File: src/rtl/gram_wb_bist.sv
// Wishbone classic master that writes a generated pattern over a word range,
// reads it back in order and reports mismatches, timeouts and busy cycles.
module gram_wb_bist #(
  parameter int ADDR_WIDTH     = 30,
  parameter int DATA_WIDTH     = 32,
  parameter int LEN_WIDTH      = 16,
  parameter int TIMEOUT_CYCLES = 1024,
  parameter int ERR_WIDTH      = 16
) (
  input  logic                    clk,
  input  logic                    rst_n,
  input  logic                    start,
  input  logic [1:0]              cfg_mode,
  input  logic [ADDR_WIDTH-1:0]   cfg_base,
  input  logic [LEN_WIDTH-1:0]    cfg_length,
  input  logic [DATA_WIDTH-1:0]   cfg_seed,
  output logic [ADDR_WIDTH-1:0]   wb_adr,
  output logic [DATA_WIDTH-1:0]   wb_dat_w,
  input  logic [DATA_WIDTH-1:0]   wb_dat_r,
  output logic [DATA_WIDTH/8-1:0] wb_sel,
  output logic                    wb_cyc,
  output logic                    wb_stb,
  output logic                    wb_we,
  input  logic                    wb_ack,
  output logic                    busy,
  output logic                    done,
  output logic                    pass,
  output logic                    timeout,
  output logic [ERR_WIDTH-1:0]    err_count,
  output logic [ADDR_WIDTH-1:0]   first_err_adr,
  output logic [DATA_WIDTH-1:0]   first_err_exp,
  output logic [DATA_WIDTH-1:0]   first_err_got,
  output logic [31:0]             cycles
);

  localparam int          WAIT_W    = (TIMEOUT_CYCLES > 1) ? $clog2(TIMEOUT_CYCLES) : 1;
  localparam int          POS_W     = $clog2(DATA_WIDTH);
  localparam logic [31:0] LFSR_POLY = 32'h8020_0003;

  typedef enum logic [2:0] {
    S_IDLE, S_WR_BUS, S_WR_GAP, S_RD_BUS, S_RD_GAP, S_DONE
  } state_t;

  state_t                state, state_nxt;
  logic [1:0]            mode_r;
  logic [ADDR_WIDTH-1:0] base_r;
  logic [LEN_WIDTH-1:0]  len_r;
  logic [DATA_WIDTH-1:0] seed_r;
  logic [LEN_WIDTH-1:0]  index;
  logic [POS_W-1:0]      walk_pos;
  logic [31:0]           lfsr;
  logic [WAIT_W-1:0]     wait_cnt;
  logic [DATA_WIDTH-1:0] pattern;
  logic                  last_word;
  logic                  wait_expired;
  logic                  bus_active;

  function automatic logic [31:0] lfsr_init(input logic [DATA_WIDTH-1:0] s);
    logic [31:0] low;
    low = 32'(s);
    return (low == 32'd0) ? 32'd1 : low;
  endfunction

  function automatic logic [31:0] lfsr_step(input logic [31:0] s);
    return s[0] ? ((s >> 1) ^ LFSR_POLY) : (s >> 1);
  endfunction

  assign last_word    = (index == len_r - LEN_WIDTH'(1));
  assign wait_expired = (wait_cnt == WAIT_W'(TIMEOUT_CYCLES - 1));

  always_comb begin
    // NOTE: every signal written here gets a default first; a path that skips
    // an assignment would otherwise infer a latch.
    pattern = '0;
    case (mode_r)
      2'd1:    for (int i = 0; i < DATA_WIDTH; i++) pattern[i] = lfsr[i % 32];
      2'd2:    pattern = (DATA_WIDTH'(1) << walk_pos) ^ seed_r;
      default: pattern = DATA_WIDTH'(index) ^ seed_r;
    endcase
  end

  always_ff @(posedge clk) begin
    if (!rst_n) state <= S_IDLE;
    else        state <= state_nxt;
  end

  always_comb begin
    state_nxt = state;
    case (state)
      S_IDLE, S_DONE:
        if (start) state_nxt = (cfg_length == '0) ? S_DONE : S_WR_BUS;
      S_WR_BUS:
        if (wb_ack)            state_nxt = S_WR_GAP;
        else if (wait_expired) state_nxt = S_DONE;
      S_WR_GAP: state_nxt = last_word ? S_RD_BUS : S_WR_BUS;
      S_RD_BUS:
        if (wb_ack)            state_nxt = S_RD_GAP;
        else if (wait_expired) state_nxt = S_DONE;
      S_RD_GAP: state_nxt = last_word ? S_DONE : S_RD_BUS;
      default:  state_nxt = S_IDLE;
    endcase
  end

  always_comb begin
    bus_active = (state == S_WR_BUS) || (state == S_RD_BUS);
    wb_cyc     = bus_active;
    wb_stb     = bus_active;
    wb_we      = (state == S_WR_BUS);
    wb_sel     = bus_active ? '1 : '0;
    wb_adr     = bus_active ? base_r + ADDR_WIDTH'(index) : '0;
    wb_dat_w   = (state == S_WR_BUS) ? pattern : '0;
    busy       = bus_active || (state == S_WR_GAP) || (state == S_RD_GAP);
    done       = (state == S_DONE);
    pass       = done && (err_count == '0) && !timeout;
  end

  // Config latches, generator, wait counter and result registers.
  always_ff @(posedge clk) begin
    // NOTE: the datapath is reset along with the FSM so every result output
    // reads 0 straight out of reset rather than stale values.
    if (!rst_n) begin
      mode_r        <= '0;
      base_r        <= '0;
      len_r         <= '0;
      seed_r        <= '0;
      index         <= '0;
      walk_pos      <= '0;
      lfsr          <= '0;
      wait_cnt      <= '0;
      timeout       <= 1'b0;
      err_count     <= '0;
      first_err_adr <= '0;
      first_err_exp <= '0;
      first_err_got <= '0;
      cycles        <= '0;
    end else begin
      // NOTE: non-blocking assignments so every register sees pre-edge values.
      if (busy && cycles != '1) cycles <= cycles + 32'd1;
      case (state)
        S_IDLE, S_DONE: if (start) begin
          mode_r        <= cfg_mode;
          base_r        <= cfg_base;
          len_r         <= cfg_length;
          seed_r        <= cfg_seed;
          index         <= '0;
          walk_pos      <= '0;
          lfsr          <= lfsr_init(cfg_seed);
          wait_cnt      <= '0;
          timeout       <= 1'b0;
          err_count     <= '0;
          first_err_adr <= '0;
          first_err_exp <= '0;
          first_err_got <= '0;
          cycles        <= '0;
        end
        S_WR_BUS, S_RD_BUS: begin
          if (wb_ack) begin
            if (state == S_RD_BUS && wb_dat_r != pattern) begin
              if (err_count != '1) err_count <= err_count + ERR_WIDTH'(1);
              if (err_count == '0) begin
                first_err_adr <= wb_adr;
                first_err_exp <= pattern;
                first_err_got <= wb_dat_r;
              end
            end
          end else if (wait_expired) begin
            timeout <= 1'b1;
          end else begin
            wait_cnt <= wait_cnt + WAIT_W'(1);
          end
        end
        S_WR_GAP, S_RD_GAP: begin
          wait_cnt <= '0;
          if (last_word) begin
            index    <= '0;
            walk_pos <= '0;
            lfsr     <= lfsr_init(seed_r);
          end else begin
            index    <= index + LEN_WIDTH'(1);
            walk_pos <= (walk_pos == POS_W'(DATA_WIDTH - 1)) ? '0 : walk_pos + POS_W'(1);
            lfsr     <= lfsr_step(lfsr);
          end
        end
        default: ;
      endcase
    end
  end

endmodule
File: config.mk
export PLATFORM = ihp-sg13g2
export DESIGN_NAME = gram_wb_bist
export DESIGN_NICKNAME = d
export VERILOG_FILES = /design/src/rtl/gram_wb_bist.sv
export SDC_FILE = /design/constraint.sdc
export NUM_CORES = 1
export LEC_CHECK = 0
export BUFFER_PORTS_ARGS = -buffer_cell sg13g2_buf_1
export CORE_ASPECT_RATIO = 0.7
export CORE_MARGIN = 25
export CORE_UTILIZATION = 53
export DETAILED_ROUTE_END_ITERATION = 8
export PLACE_DENSITY = 0.9
export SETUP_SLACK_MARGIN = 0.15
export SLEW_MARGIN = 20
export SYNTH_ARGS = -nofsm -noshare
export SYNTH_HDL_FRONTEND = slang
export SYNTH_SLANG_ARGS = --single-unit
export TNS_END_PERCENT = 50
File: constraint.sdc
create_clock -name clk -period 2.39 [get_ports clk]
set_clock_uncertainty 0.15 [all_clocks]
set_input_delay 0.239 -clock clk [delete_from_list [all_inputs] [get_ports clk]]
set_output_delay 0.239 -clock clk [all_outputs]
set_load 0.05 [all_outputs]
=== After elaboration in Yosys (flattened, before gate mapping) ===
Cells that the tools add are included.

* Input bits: 116
* Output and inout bits: 215
* Word-level logic and storage cells: 126
* Bits in registers: 289

* Equality and inequality tests: 21
* Multiplexer cells: 54
* Reduce and logical (&&, ||, !) cells: 25
* Shift-type cells: 1
* $add $sub $neg: 7
* Bitwise operators: 3

{| class="wikitable"
|+ Operators with widths
! cell !! number
|-
| $mux W32 || 16
|-
| $pmux W32 S2 || 4
|-
| $mux W30 || 5
|-
| $mux W16 || 5
|-
| $logic_not A32 Y1 || 2
|-
| $pmux W16 S2 || 2
|-
| $pmux W30 S2 || 1
|-
| $add A16 B1 Y16 const B || 2
|-
| $add A32 B1 Y32 const B || 1
|-
| $logic_not A16 Y1 || 2
|-
| $ne A32 B32 Y1 || 1
|-
| $ne A32 B32 Y1 const B || 1
|-
| $shl A1 B5 Y32 const A || 1
|-
| $xor A16 B32 Y32 || 1
|-
| $xor A32 B32 Y32 || 1
|-
| $add A30 B16 Y30 || 1
|-
| $mux W10 || 3
|-
| $pmux W10 S3 || 1
|-
| $mux W3 || 6
|-
| $eq A16 B16 Y1 || 1
|-
| $ne A16 B16 Y1 const B || 1
|-
| $ne A2 B2 Y1 const B || 8
|-
| $sub A16 B1 Y16 const B || 1
|-
| $mux W5 || 3
|-
| 26 further kinds || 41
|}

=== Longest topological paths before layout ===
Gate-level depths: netlist of run 1.

* Word-level depth: 8
* Mapped depth: 17

=== Least setup slack after synthesis of run 1 ===
OpenSTA, ideal clock, no wires.

* Kind: register -> output
* Start point: register index[0]
* End point: output wb_adr[29]
* Arrival time: 1.896 ns
* Slack: 0.105 ns
* Data required time: 2.001 ns
* Cell stages (with the launch flop): 14
* Path through: dfrbpq_1 buf_4 a22oi_1 nor4_1 or3_1 buf_4 nand2_1 a221oi_1 a22oi_1 a21o_1 buf_4 nor4_1 xnor2_1 nor2_1

* Word-level cells in the longest chain between the ends: 2

{| class="wikitable"
|+ RTL lines
! item !! RTL line !! RTL
|-
| start: declaration || 49 || <nowiki>logic [LEN_WIDTH-1:0] index;</nowiki>
|-
| start signal: assignment || 179 || <nowiki>index <= index + LEN_WIDTH'(1);</nowiki>
|-
| $add A30 B16 Y30 || 110 || <nowiki>wb_adr = bus_active ? base_r + ADDR_WIDTH'(index) : '0;</nowiki>
|-
| $mux W30 || 110 ||
|-
| end: declaration || 17 || <nowiki>output logic [ADDR_WIDTH-1:0] wb_adr,</nowiki>
|}

Every way passes these cells.

=== Final worst setup path of run 1 ===
* Start point: register index[3]
* End point: register first_err_adr[25]

* Word-level cells in the longest chain between the ends: 6
* Elaborated cells between the ends (all ways): 12

{| class="wikitable"
|+ RTL lines
! item !! RTL line !! RTL
|-
| $add A30 B16 Y30 / $xor A16 B32 Y32 (equally long branches) || 110, 78 ||
|-
| $mux W30 / $pmux W32 S2 (equally long branches) || 110, 75 ||
|-
| $mux W30 / $ne A32 B32 Y1 (equally long branches) || 160, 158 ||
|-
| $mux W30 / $logic_and A1 B1 Y1 (equally long branches) || 158 || <nowiki>if (state == S_RD_BUS && wb_dat_r != pattern) begin</nowiki>
|-
| $mux W30 / $ne A2 B2 Y1 (equally long branches) || n/a ||
|-
| $pmux W30 S2 / $reduce_and A5 Y1 (equally long branches) || n/a ||
|-
| end signal: assignment || 161 || <nowiki>first_err_adr <= wb_adr;</nowiki>
|-
| end: declaration || 30 || <nowiki>output logic [ADDR_WIDTH-1:0] first_err_adr,</nowiki>
|}

Several ways; a longest one is shown, not always the timed one. The select of a mux whose other input is x is not followed.
A chain may end at the register's enable or synchronous reset.

==> flow_summary.toml, run 1 <==
[outcome]
outcome = "finished, violations left"
violations = "negative setup slack"

[run]
cap_violations = 0

[power_and_ir_drop]
p_leak_nw = 1508
p_per_area_nw_per_um2 = 294.0
ir_drop_uv = 6200
p_total_w = 0.01312

[cells_and_area]
drive_above_1_share = 0.1271
multiInputGateArea_um2 = 16230
stdcell_area_um2 = 44640
diodes = 0
regArea_um2 = 14200
final_cells = 3219
nNetsFinal = 3332
num-fill-cells = 2465
syn2layout_area_growth_pct = 32.92

[critical_path]
ff2ff_path_depth = 21
worst_setup_path_start_kind = "flip-flop"
critical_path.endpoint = "first_err_adr[25]$_SDFFE_PN0P_"
rr_endpoint = "first_err_adr[25]$_SDFFE_PN0P_"
r2r_start = "index[3]$_SDFFE_PN0P_"
cp-end-kind = "flip-flop"
rrSetupSlack_ns = -0.47
crit_fanout = 4
worstSetupPathType = "reg2reg"
crit_path_start = "index[3]$_SDFFE_PN0P_"
cp.arrival_ns = 2.86
crit_required_ns = 2.39

[floorplanning]
initial_core_util = 0.5384
die_height_um = 260.6
io_pins = 331
die_w_um = 350.9
core_region_area_um2 = 62370
dieArea_um2 = 91430
rows = 55
well_tap_count = 0

[sta]
setup_slack_ns = -0.4725
finalMaxSlewViolations = 0
setup_viol = 133
worst_slew_pin_slew_ns = 0.5068
period_share = 1.198
finalHoldViolCount = 0
finalSetupTns_ns = -38.61
fin_crit_ns = 2.862
slew_headroom = 0.7979
rsz0062_at_grt = "true"
max_freq_mhz = 349.4
drv_fanout = 0

[route]
final_antenna_net_count = 0
via_per_inst = 7.063
route.detailed.drc = 0
wirelength_um = 123900
first_pass_iters = 5
wl_per_cell_um = 38.51
drtIter0Drc = 2894
vias = 22740

[yosys]
seq_area_frac_synth = 0.4216
ys_ff_latch = 289
synth_flop_cell = "dfrbpq_1"
postSynthCellCount = 2260
yosysUniqueCellTypes = 40
synth_warnings = 1
yosysTopAreaCell = "dfrbpq_1"
synthTopCellsByArea = "dfrbpq_1, nand2_1, o21ai_1, xnor2_1, nor2_1"
synth_top_area_frac = 0.4216
syn_area_um2 = 33580
avgSynthCellArea_um2 = 14.86

[global_route]
grt_pass1_wl_um = 162200
antenna_found_initial = 0
grt_remaining_overflow = 0
grt_pass1_vias = 20400
grt_max_degree = 9
grt_use_total = 0.1544

[placed_design]
portBuffers = 330
place.gp.congestion = 0.6068
dpl.hpwl_um = 76810
dp_cells = 2919
dp_slack_ns = -0.2383
dpl_cell_area_um2 = 38420

[hold_path]
hold_class = "in2reg"
hold_start = "cfg_seed[19]"

[clock_network]
clk_latency_ns = 0.27
cts_buffer_depth = 3
cts.sinks = 289
cts_made_buffers = 46
cts_root_buf = "buf_16"
clkSlewWorstSetupHoldPaths_ns = 0.03
cts.htree.levels = 3
cts_tree = "done"
[worst max-delay path: stages, from the launching register on]
cell and delay, ns:
dfrbpq_2 0.19, buf_8 0.08, xnor2_1 0.13, nor4_2 0.19
buf_2 0.14, nor3_2 0.06, o21ai_1 0.18, a21o_1 0.17
a22oi_1 0.11, a21o_2 0.23, buf_8 0.11, nor3_2 0.12
xnor2_1 0.19, buf_1 0.12, buf_1 0.08, buf_1 0.08
buf_1 0.07, buf_1 0.06, buf_1 0.07, buf_1 0.07
buf_2 0.08, o21ai_1 0.06
[through the flow]
stage | hold slack (ns) | util
after global routing | 0.01304 | 0.7157
after floorplan | 0.1224 | -
after global placement | 0.1240 | 0.6159
after CTS | 0.0001041 | 0.6995
final | 0.02624 | 0.7157
after detailed placement | 0.1293 | 0.6160
[Yosys cell counts (7+ instances only)]
cell and number:
buf_4 21, buf_1 189, xor2_1 60, nand3b_1 12
buf_8 31, mux2_1 57, a21oi_1 144, nand3_1 134
or3_1 10, a221oi_1 14, nand2_1 266, inv_1 96
nor2_1 194, buf_16 7, or2_1 25, nand4_1 39
and4_1 16, nand2b_1 29, nor4_1 47, buf_2 43
nor3_1 39, o21ai_1 209, xnor2_1 114, a21o_1 30
nor2b_1 23, dfrbpq_1 289, and2_1 31, and3_1 19
a22oi_1 46
[cells by family (layout without fill, tap and decap cells)]
group                  Yosys count  count (layout)  synth area share
other                            1             289         0.0002161
multiplexers                    57              57           0.03080
AO/OA/AOI/OAI                  446             446            0.1289
buffers and inverters          389            1060            0.1089
flip-flops                     289             289            0.4216
XOR/XNOR                       174             174           0.07521
AND/OR/NAND/NOR                904             904            0.2343
[registers in the layout, indices dropped and copies added, names as in the netlist, 2 cells and up]
name           flops
mode_r             2
index             16
lfsr              32
cycles            32
seed_r            32
err_count         16
base_r            30
walk_pos           5
state              3
len_r             16
first_err_got     32
first_err_exp     32
wait_cnt          10
first_err_adr     30
[cell type report]
class / instances / area share
Multi-Input combinational cell: 1581 / 0.3635
Sequential cell: 289 / 0.3182
Timing Repair Buffer: 911 / 0.2082
Clock buffer: 50 / 0.05081
Tie cell: 289 / 0.04699
Inverter: 98 / 0.01211
Clock inverter: 1 / 0.0001219
[layout by cell type, fill, tap and decap left out, types with 56 or more instances in the layout]
| cell | instances |
|---|---|
| tiehi | 289 |
| nor2_1 | 163 |
| buf_16 | 67 |
| xor2_1 | 60 |
| mux2_1 | 56 |
| buf_2 | 108 |
| a21oi_1 | 130 |
| nand3_1 | 134 |
| xnor2_1 | 114 |
| buf_8 | 80 |
| buf_1 | 644 |
| inv_1 | 97 |
| dfrbpq_1 | 264 |
| o21ai_1 | 209 |
| nand2_1 | 258 |
[layer usage]
layer   wire length (µm)  vias to the layer above  global-route usage  share of wire
Metal1                 -                     9411                   -              -
Metal2             49260                    10370              0.3553           0.40
Metal3             49360                     2733              0.2286           0.40
Metal4             24130                      226             0.04854           0.19
Metal5              1205                        -            0.002021         0.0097
[how the worst min path moves through the flow]
stage               depth (start not counted)  slack [ns]                              to
CTS                                         3      0.0001  first_err_got[18]$_SDFFE_PN0P_
global placement                            2        0.12  first_err_got[12]$_SDFFE_PN0P_
global route                                3        0.01           len_r[8]$_SDFFE_PN0P_
finish                                      3        0.03         seed_r[19]$_SDFFE_PN0P_
floorplan                                   2        0.12        wait_cnt[9]$_SDFFE_PN0P_
detailed placement                          2        0.13  first_err_exp[29]$_SDFFE_PN0P_
[what timing repair did]
item,CTS,global route
endpoints found under the setup margin,201,266
hold buffers,46,0
gates resized for setup,157,139
setup buffers,143,60
pin swaps,133,104
hold endpoints to repair,46,0
[report_power, final]
group | switching, W | total [W] | internal [W]
Combinational | 0.00100 | 0.00157 | 0.000565
Sequential | 0.000150 | 0.00689 | 0.00674
Clock | 0.00162 | 0.00467 | 0.00305
Power figures use the tool's default switching activity.
==> run 2, diff against run 1 <==
--- a/config.mk
+++ b/config.mk
@@ -6,7 +6,7 @@
 export NUM_CORES = 1
 export LEC_CHECK = 0
 export BUFFER_PORTS_ARGS = -buffer_cell sg13g2_buf_1
-export CORE_ASPECT_RATIO = 0.7
+export CORE_ASPECT_RATIO = 1.75
 export CORE_MARGIN = 25
 export CORE_UTILIZATION = 53
 export DETAILED_ROUTE_END_ITERATION = 8
==> flow_summary.toml, run 2 (synthesis gave the netlist of run 1 again) <==
[clock_network]
clk_latency_ns = 0.28
cts_root_buf = "buf_16"
cts.htree.levels = 3
clkSlewWorstSetupHoldPaths_ns = 0.03
cts_tree = "done"
cts_made_buffers = 46
cts.sinks = 289
cts_buffer_depth = 3

[global_route]
grt_pass1_wl_um = 153000
antenna_found_initial = 0
grt_remaining_overflow = 0
grt_max_degree = 9
grt_use_total = 0.1453
grt_pass1_vias = 19330

[route]
first_pass_iters = 5
drtIter0Drc = 2648
via_per_inst = 6.744
vias = 21890
wl_per_cell_um = 34.76
final_antenna_net_count = 0
wirelength_um = 112800
route.detailed.drc = 0

[sta]
period_share = 1.191
worst_slew_pin_slew_ns = 0.5252
finalMaxSlewViolations = 0
finalHoldViolCount = 0
drv_fanout = 0
finalSetupTns_ns = -41.24
max_freq_mhz = 351.3
slew_headroom = 0.7905
rsz0062_at_grt = "true"
fin_crit_ns = 2.847
setup_viol = 128
setup_slack_ns = -0.4567

[cells_and_area]
final_util = 0.7327
nNetsFinal = 3359
stdcell_area_um2 = 45680
final_cells = 3246
layout_commonest_cell = "buf_1"
drive_above_1_share = 0.1180
diodes = 0
syn2layout_area_growth_pct = 36.04
layout_common_cells = "buf_1, tiehi, dfrbpq_1"

[floorplanning]
initial_core_util = 0.5386
core_region_area_um2 = 62350
die_height_um = 383.0
dieArea_um2 = 92020
rows = 87
io_pins = 331
die_w_um = 240.3
well_tap_count = 0

[placed_design]
dpl_cell_area_um2 = 39260
portBuffers = 330
dp_slack_ns = -0.6672
dp_cells = 2968
place.gp.congestion = 0.6224
dpl.hpwl_um = 75990

[outcome]
violations = "negative setup slack"
outcome = "finished, violations left"

[critical_path]
cp.arrival_ns = 2.80
worst_setup_path_start_kind = "flip-flop"
rrSetupSlack_ns = -0.46
r2r_start = "mode_r[1]$_SDFFE_PN0P_"
cp-end-kind = "flip-flop"
crit_fanout = 7
crit_path_start = "mode_r[1]$_SDFFE_PN0P_"
worstSetupPathType = "reg2reg"
crit_required_ns = 2.35

[hold_path]
hold_class = "in2reg"
hold_start = "cfg_seed[31]"

[power_and_ir_drop]
p_per_area_nw_per_um2 = 285.9
p_leak_nw = 1465
ir_drop_uv = 6382

[run]
cap_violations = 0
-- run 2: cell count changes in the layout (fill, tap and decap cells not counted), sizes merged --
cell / before / now
buf: 915 / 911
dlygate4sd3: 46 / 77
-- run 2: critical path: stages (launching register included) --
cell and delay [ns]:
dfrbpq_2 0.22, buf_8 0.10, buf_1 0.12, nand3b_1 0.19, nor4_1 0.23, a221oi_1 0.12, xnor2_1 0.14, nor4_1 0.21
nand4_1 0.19, nor4_2 0.23, a21o_2 0.25, buf_8 0.12, buf_16 0.07, buf_16 0.06, nand3_1 0.13, o21ai_1 0.14
-- run 2: worst paths after layout --
path / endpoint / depth (start not counted)
setup / recovery: first_err_got[14]$_SDFFE_PN0P_ / 15
hold / removal: seed_r[31]$_SDFFE_PN0P_ / 3
setup reg to reg: first_err_got[14]$_SDFFE_PN0P_ / 15
hold reg to reg: first_err_adr[25]$_SDFFE_PN0P_ / 2
-- run 2: what timing repair did --
item / in CTS / in global routing
setup endpoints to repair: 192 / 223
pin swaps: 106 / 124
hold buffers: 75 / 2
setup buffers: 104 / 47
hold endpoints to repair: 79 / 2
gates resized for setup: 111 / 129
-- run 2: area by class of cell --
| cell class | instances | area [µm²] |
|---|---|---|
| Tie cell | 289 | 2097 |
| Timing Repair Buffer | 938 | 10400 |
| Sequential cell | 289 | 14200 |
| Inverter | 98 | 540.7 |
| Multi-Input combinational cell | 1581 | 16170 |
| Clock buffer | 50 | 2268 |
| Clock inverter | 1 | 5.443 |
| Fill cell | 2404 | 16670 |
-- run 2: power breakdown --
| part | internal, W | switching, W |
|---|---|---|
| combinational | 0.000619 | 0.000943 |
| clock | 0.00304 | 0.00159 |
| sequential | 0.00674 | 0.000121 |
| total | 0.0104 | 0.00266 |
-- run 2: metrics by stage --
stage                     total power (W)  hold slack, ns
after floorplan                  0.007679          0.1224
after global placement           0.008113          0.1237
after detailed placement         0.008163          0.1301
after CTS                         0.01283       0.0001354
after global routing              0.01332        0.005182
final                             0.01306         0.03829
-- run 2: metal layers --
| metal | routed length [µm] | part of all wire | track usage |
|---|---|---|---|
| Metal2 | 52760 | 0.47 | 0.3859 |
| Metal4 | 18480 | 0.16 | 0.03083 |
| Metal3 | 41460 | 0.37 | 0.1880 |
| Metal5 | 139 | 0.0012 | 0 |
==> run 3, diff against run 2 <==
--- a/config.mk
+++ b/config.mk
@@ -8,9 +8,9 @@
 export BUFFER_PORTS_ARGS = -buffer_cell sg13g2_buf_1
 export CORE_ASPECT_RATIO = 1.75
 export CORE_MARGIN = 25
-export CORE_UTILIZATION = 53
+export CORE_UTILIZATION = 58
 export DETAILED_ROUTE_END_ITERATION = 8
-export PLACE_DENSITY = 0.9
+export PLACE_DENSITY = 0.93
 export SETUP_SLACK_MARGIN = 0.15
 export SLEW_MARGIN = 20
 export SYNTH_ARGS = -nofsm -noshare
==> constraint.sdc (replaced) <==
create_clock -name clk -period 2.7 [get_ports clk]
set_clock_uncertainty 0.15 [all_clocks]
set_input_delay 0.27 -clock clk [delete_from_list [all_inputs] [get_ports clk]]
set_output_delay 0.27 -clock clk [all_outputs]
set_load 0.05 [all_outputs]
==> flow_summary.toml, run 3 (synthesis gave the netlist of run 1 again) <==
[outcome]
outcome = "finished, violations left"
violations = "negative setup slack"

[sta]
rsz0062_at_grt = "true"
slew_headroom = 0.8450
setup_viol = 46
finalHoldViolCount = 0
finalSetupTns_ns = -0.9750
max_freq_mhz = 360.4
finalMaxSlewViolations = 0
period_share = 1.028
holdWs_ns = 0.02850
fin_crit_ns = 2.775
setup_slack_ns = -0.07459
drv_fanout = 0
worst_slew_pin_slew_ns = 0.3886

[floorplanning]
rows = 83
initial_core_util = 0.5899
well_tap_count = 0
die_height_um = 368.3
die_w_um = 231.9
core_region_area_um2 = 56930
dieArea_um2 = 85410
io_pins = 331

[cells_and_area]
diodes = 0
drive_above_1_share = 0.09049
syn2layout_area_growth_pct = 25.99
num-fill-cells = 2189
final_util = 0.7433
multiInputGateArea_um2 = 16090
regArea_um2 = 14200
nNetsFinal = 3152
layout_common_cells = "buf_1, tiehi, dfrbpq_1"
layout_commonest_cell = "buf_1"

[clock_network]
cts_buffer_depth = 3
cts_root_buf = "buf_16"
clk_latency_ns = 0.28
clkSlewWorstSetupHoldPaths_ns = 0.03
cts.htree.levels = 3
cts.sinks = 289
cts_made_buffers = 46
cts_tree = "done"

[route]
vias = 21170
wirelength_um = 106500
route.detailed.drc = 0
wl_per_cell_um = 35.05
final_antenna_net_count = 0
via_per_inst = 6.965
first_pass_iters = 7
drtIter0Drc = 2397

[global_route]
antenna_found_initial = 0
grt_max_degree = 9
grt_pass1_wl_um = 142100
grt_use_total = 0.1448
grt_pass1_vias = 18460
grt_remaining_overflow = 0

[run]
cap_violations = 0

[hold_path]
hold_path_depth = 3
hold_class = "in2reg"

[critical_path]
ff2ff_path_depth = 16
rrSetupSlack_ns = -0.07
worstSetupPathType = "reg2reg"
crit_required_ns = 2.67
cp-end-kind = "flip-flop"
crit_fanout = 7
worst_setup_path_start_kind = "flip-flop"
cp.arrival_ns = 2.75

[placed_design]
dp_slack_ns = -0.1903
dpl.hpwl_um = 72910
place.gp.congestion = 0.6310
portBuffers = 330

[power_and_ir_drop]
p_leak_nw = 1259
ir_drop_uv = 7272
p_total_w = 0.01137
p_per_area_nw_per_um2 = 268.7
run 3: cell count changes in the layout (fill, tap and decap cells not counted), moves of 4 or more:
cell / before / now
buf_1: 653 / 585
buf_8: 103 / 46
dlygate4sd3_1: 77 / 23
buf_2: 65 / 49
buf_16: 76 / 68
nor3_1: 24 / 30
nor3_2: 19 / 13
dfrbpq_1: 263 / 268
dfrbpq_2: 26 / 21
buf_4: 14 / 10
run 3: metal layers:
metal	part of all wire	vias up	routed length, µm	track usage
Metal1	-	9055	-	-
Metal2	0.46	9806	48540	0.3744
Metal3	0.37	2210	39160	0.1899
Metal4	0.17	96	18410	0.03873
Metal5	0.0039	-	420	0
run 3: layout make-up:
type / count / area share
inverters: 98 / 0.01278
flip-flops and latches: 289 / 0.3355
clock buffers: 50 / 0.05360
clock inverters: 1 / 0.0001287
multi-input cells: 1581 / 0.3803
tie cells: 289 / 0.04957
repair buffers: 731 / 0.1681
run 3: metrics by stage:
stage / cells / instance area [µm²]
3_3_place_gp: 2822 / 37090
6_report: 3039 / 42310
5_1_grt: 3039 / 42310
3_5_place_dp: 2823 / 37100
4_1_cts: 2973 / 40600
2_1_floorplan: 2548 / 35670
run 3: final timing paths:
kind	endpoint	start
setup reg to reg	first_err_got[11]$_SDFFE_PN0P_	walk_pos[1]$_SDFFE_PN0P_
setup / recovery	first_err_got[11]$_SDFFE_PN0P_	walk_pos[1]$_SDFFE_PN0P_
hold reg to reg	first_err_adr[29]$_SDFFE_PN0P_	first_err_adr[29]$_SDFFE_PN0P_
hold / removal	len_r[3]$_SDFFE_PN0P_	cfg_length[3]
run 3: report_power, final:
group / internal [W] / switching [W]
clock: 0.00269 / 0.00141
combinational: 0.000413 / 0.000778
sequential: 0.00596 / 0.000116
total: 0.00907 / 0.00230
run 3: critical path, stage by stage (launching register included):
cell and delay (ns):
dfrbpq_2 0.22, buf_2 0.12, nand2b_1 0.09, buf_4 0.11, nor3_1 0.14, xor2_1 0.10
o21ai_1 0.30, xnor2_1 0.19, nand4_1 0.20, nor4_2 0.19, buf_2 0.15, a21o_2 0.19
buf_2 0.12, buf_8 0.09, buf_16 0.07, nand3_1 0.10, o21ai_1 0.10
run 3: timing repair:
item                       4_1_cts  5_1_grt
hold buffers                    23        0
gates resized for setup         59      151
pin swaps                       44      120
setup endpoints to repair      128      183
hold endpoints to repair        23        0
cloned                           0        0
setup buffers                   76       66
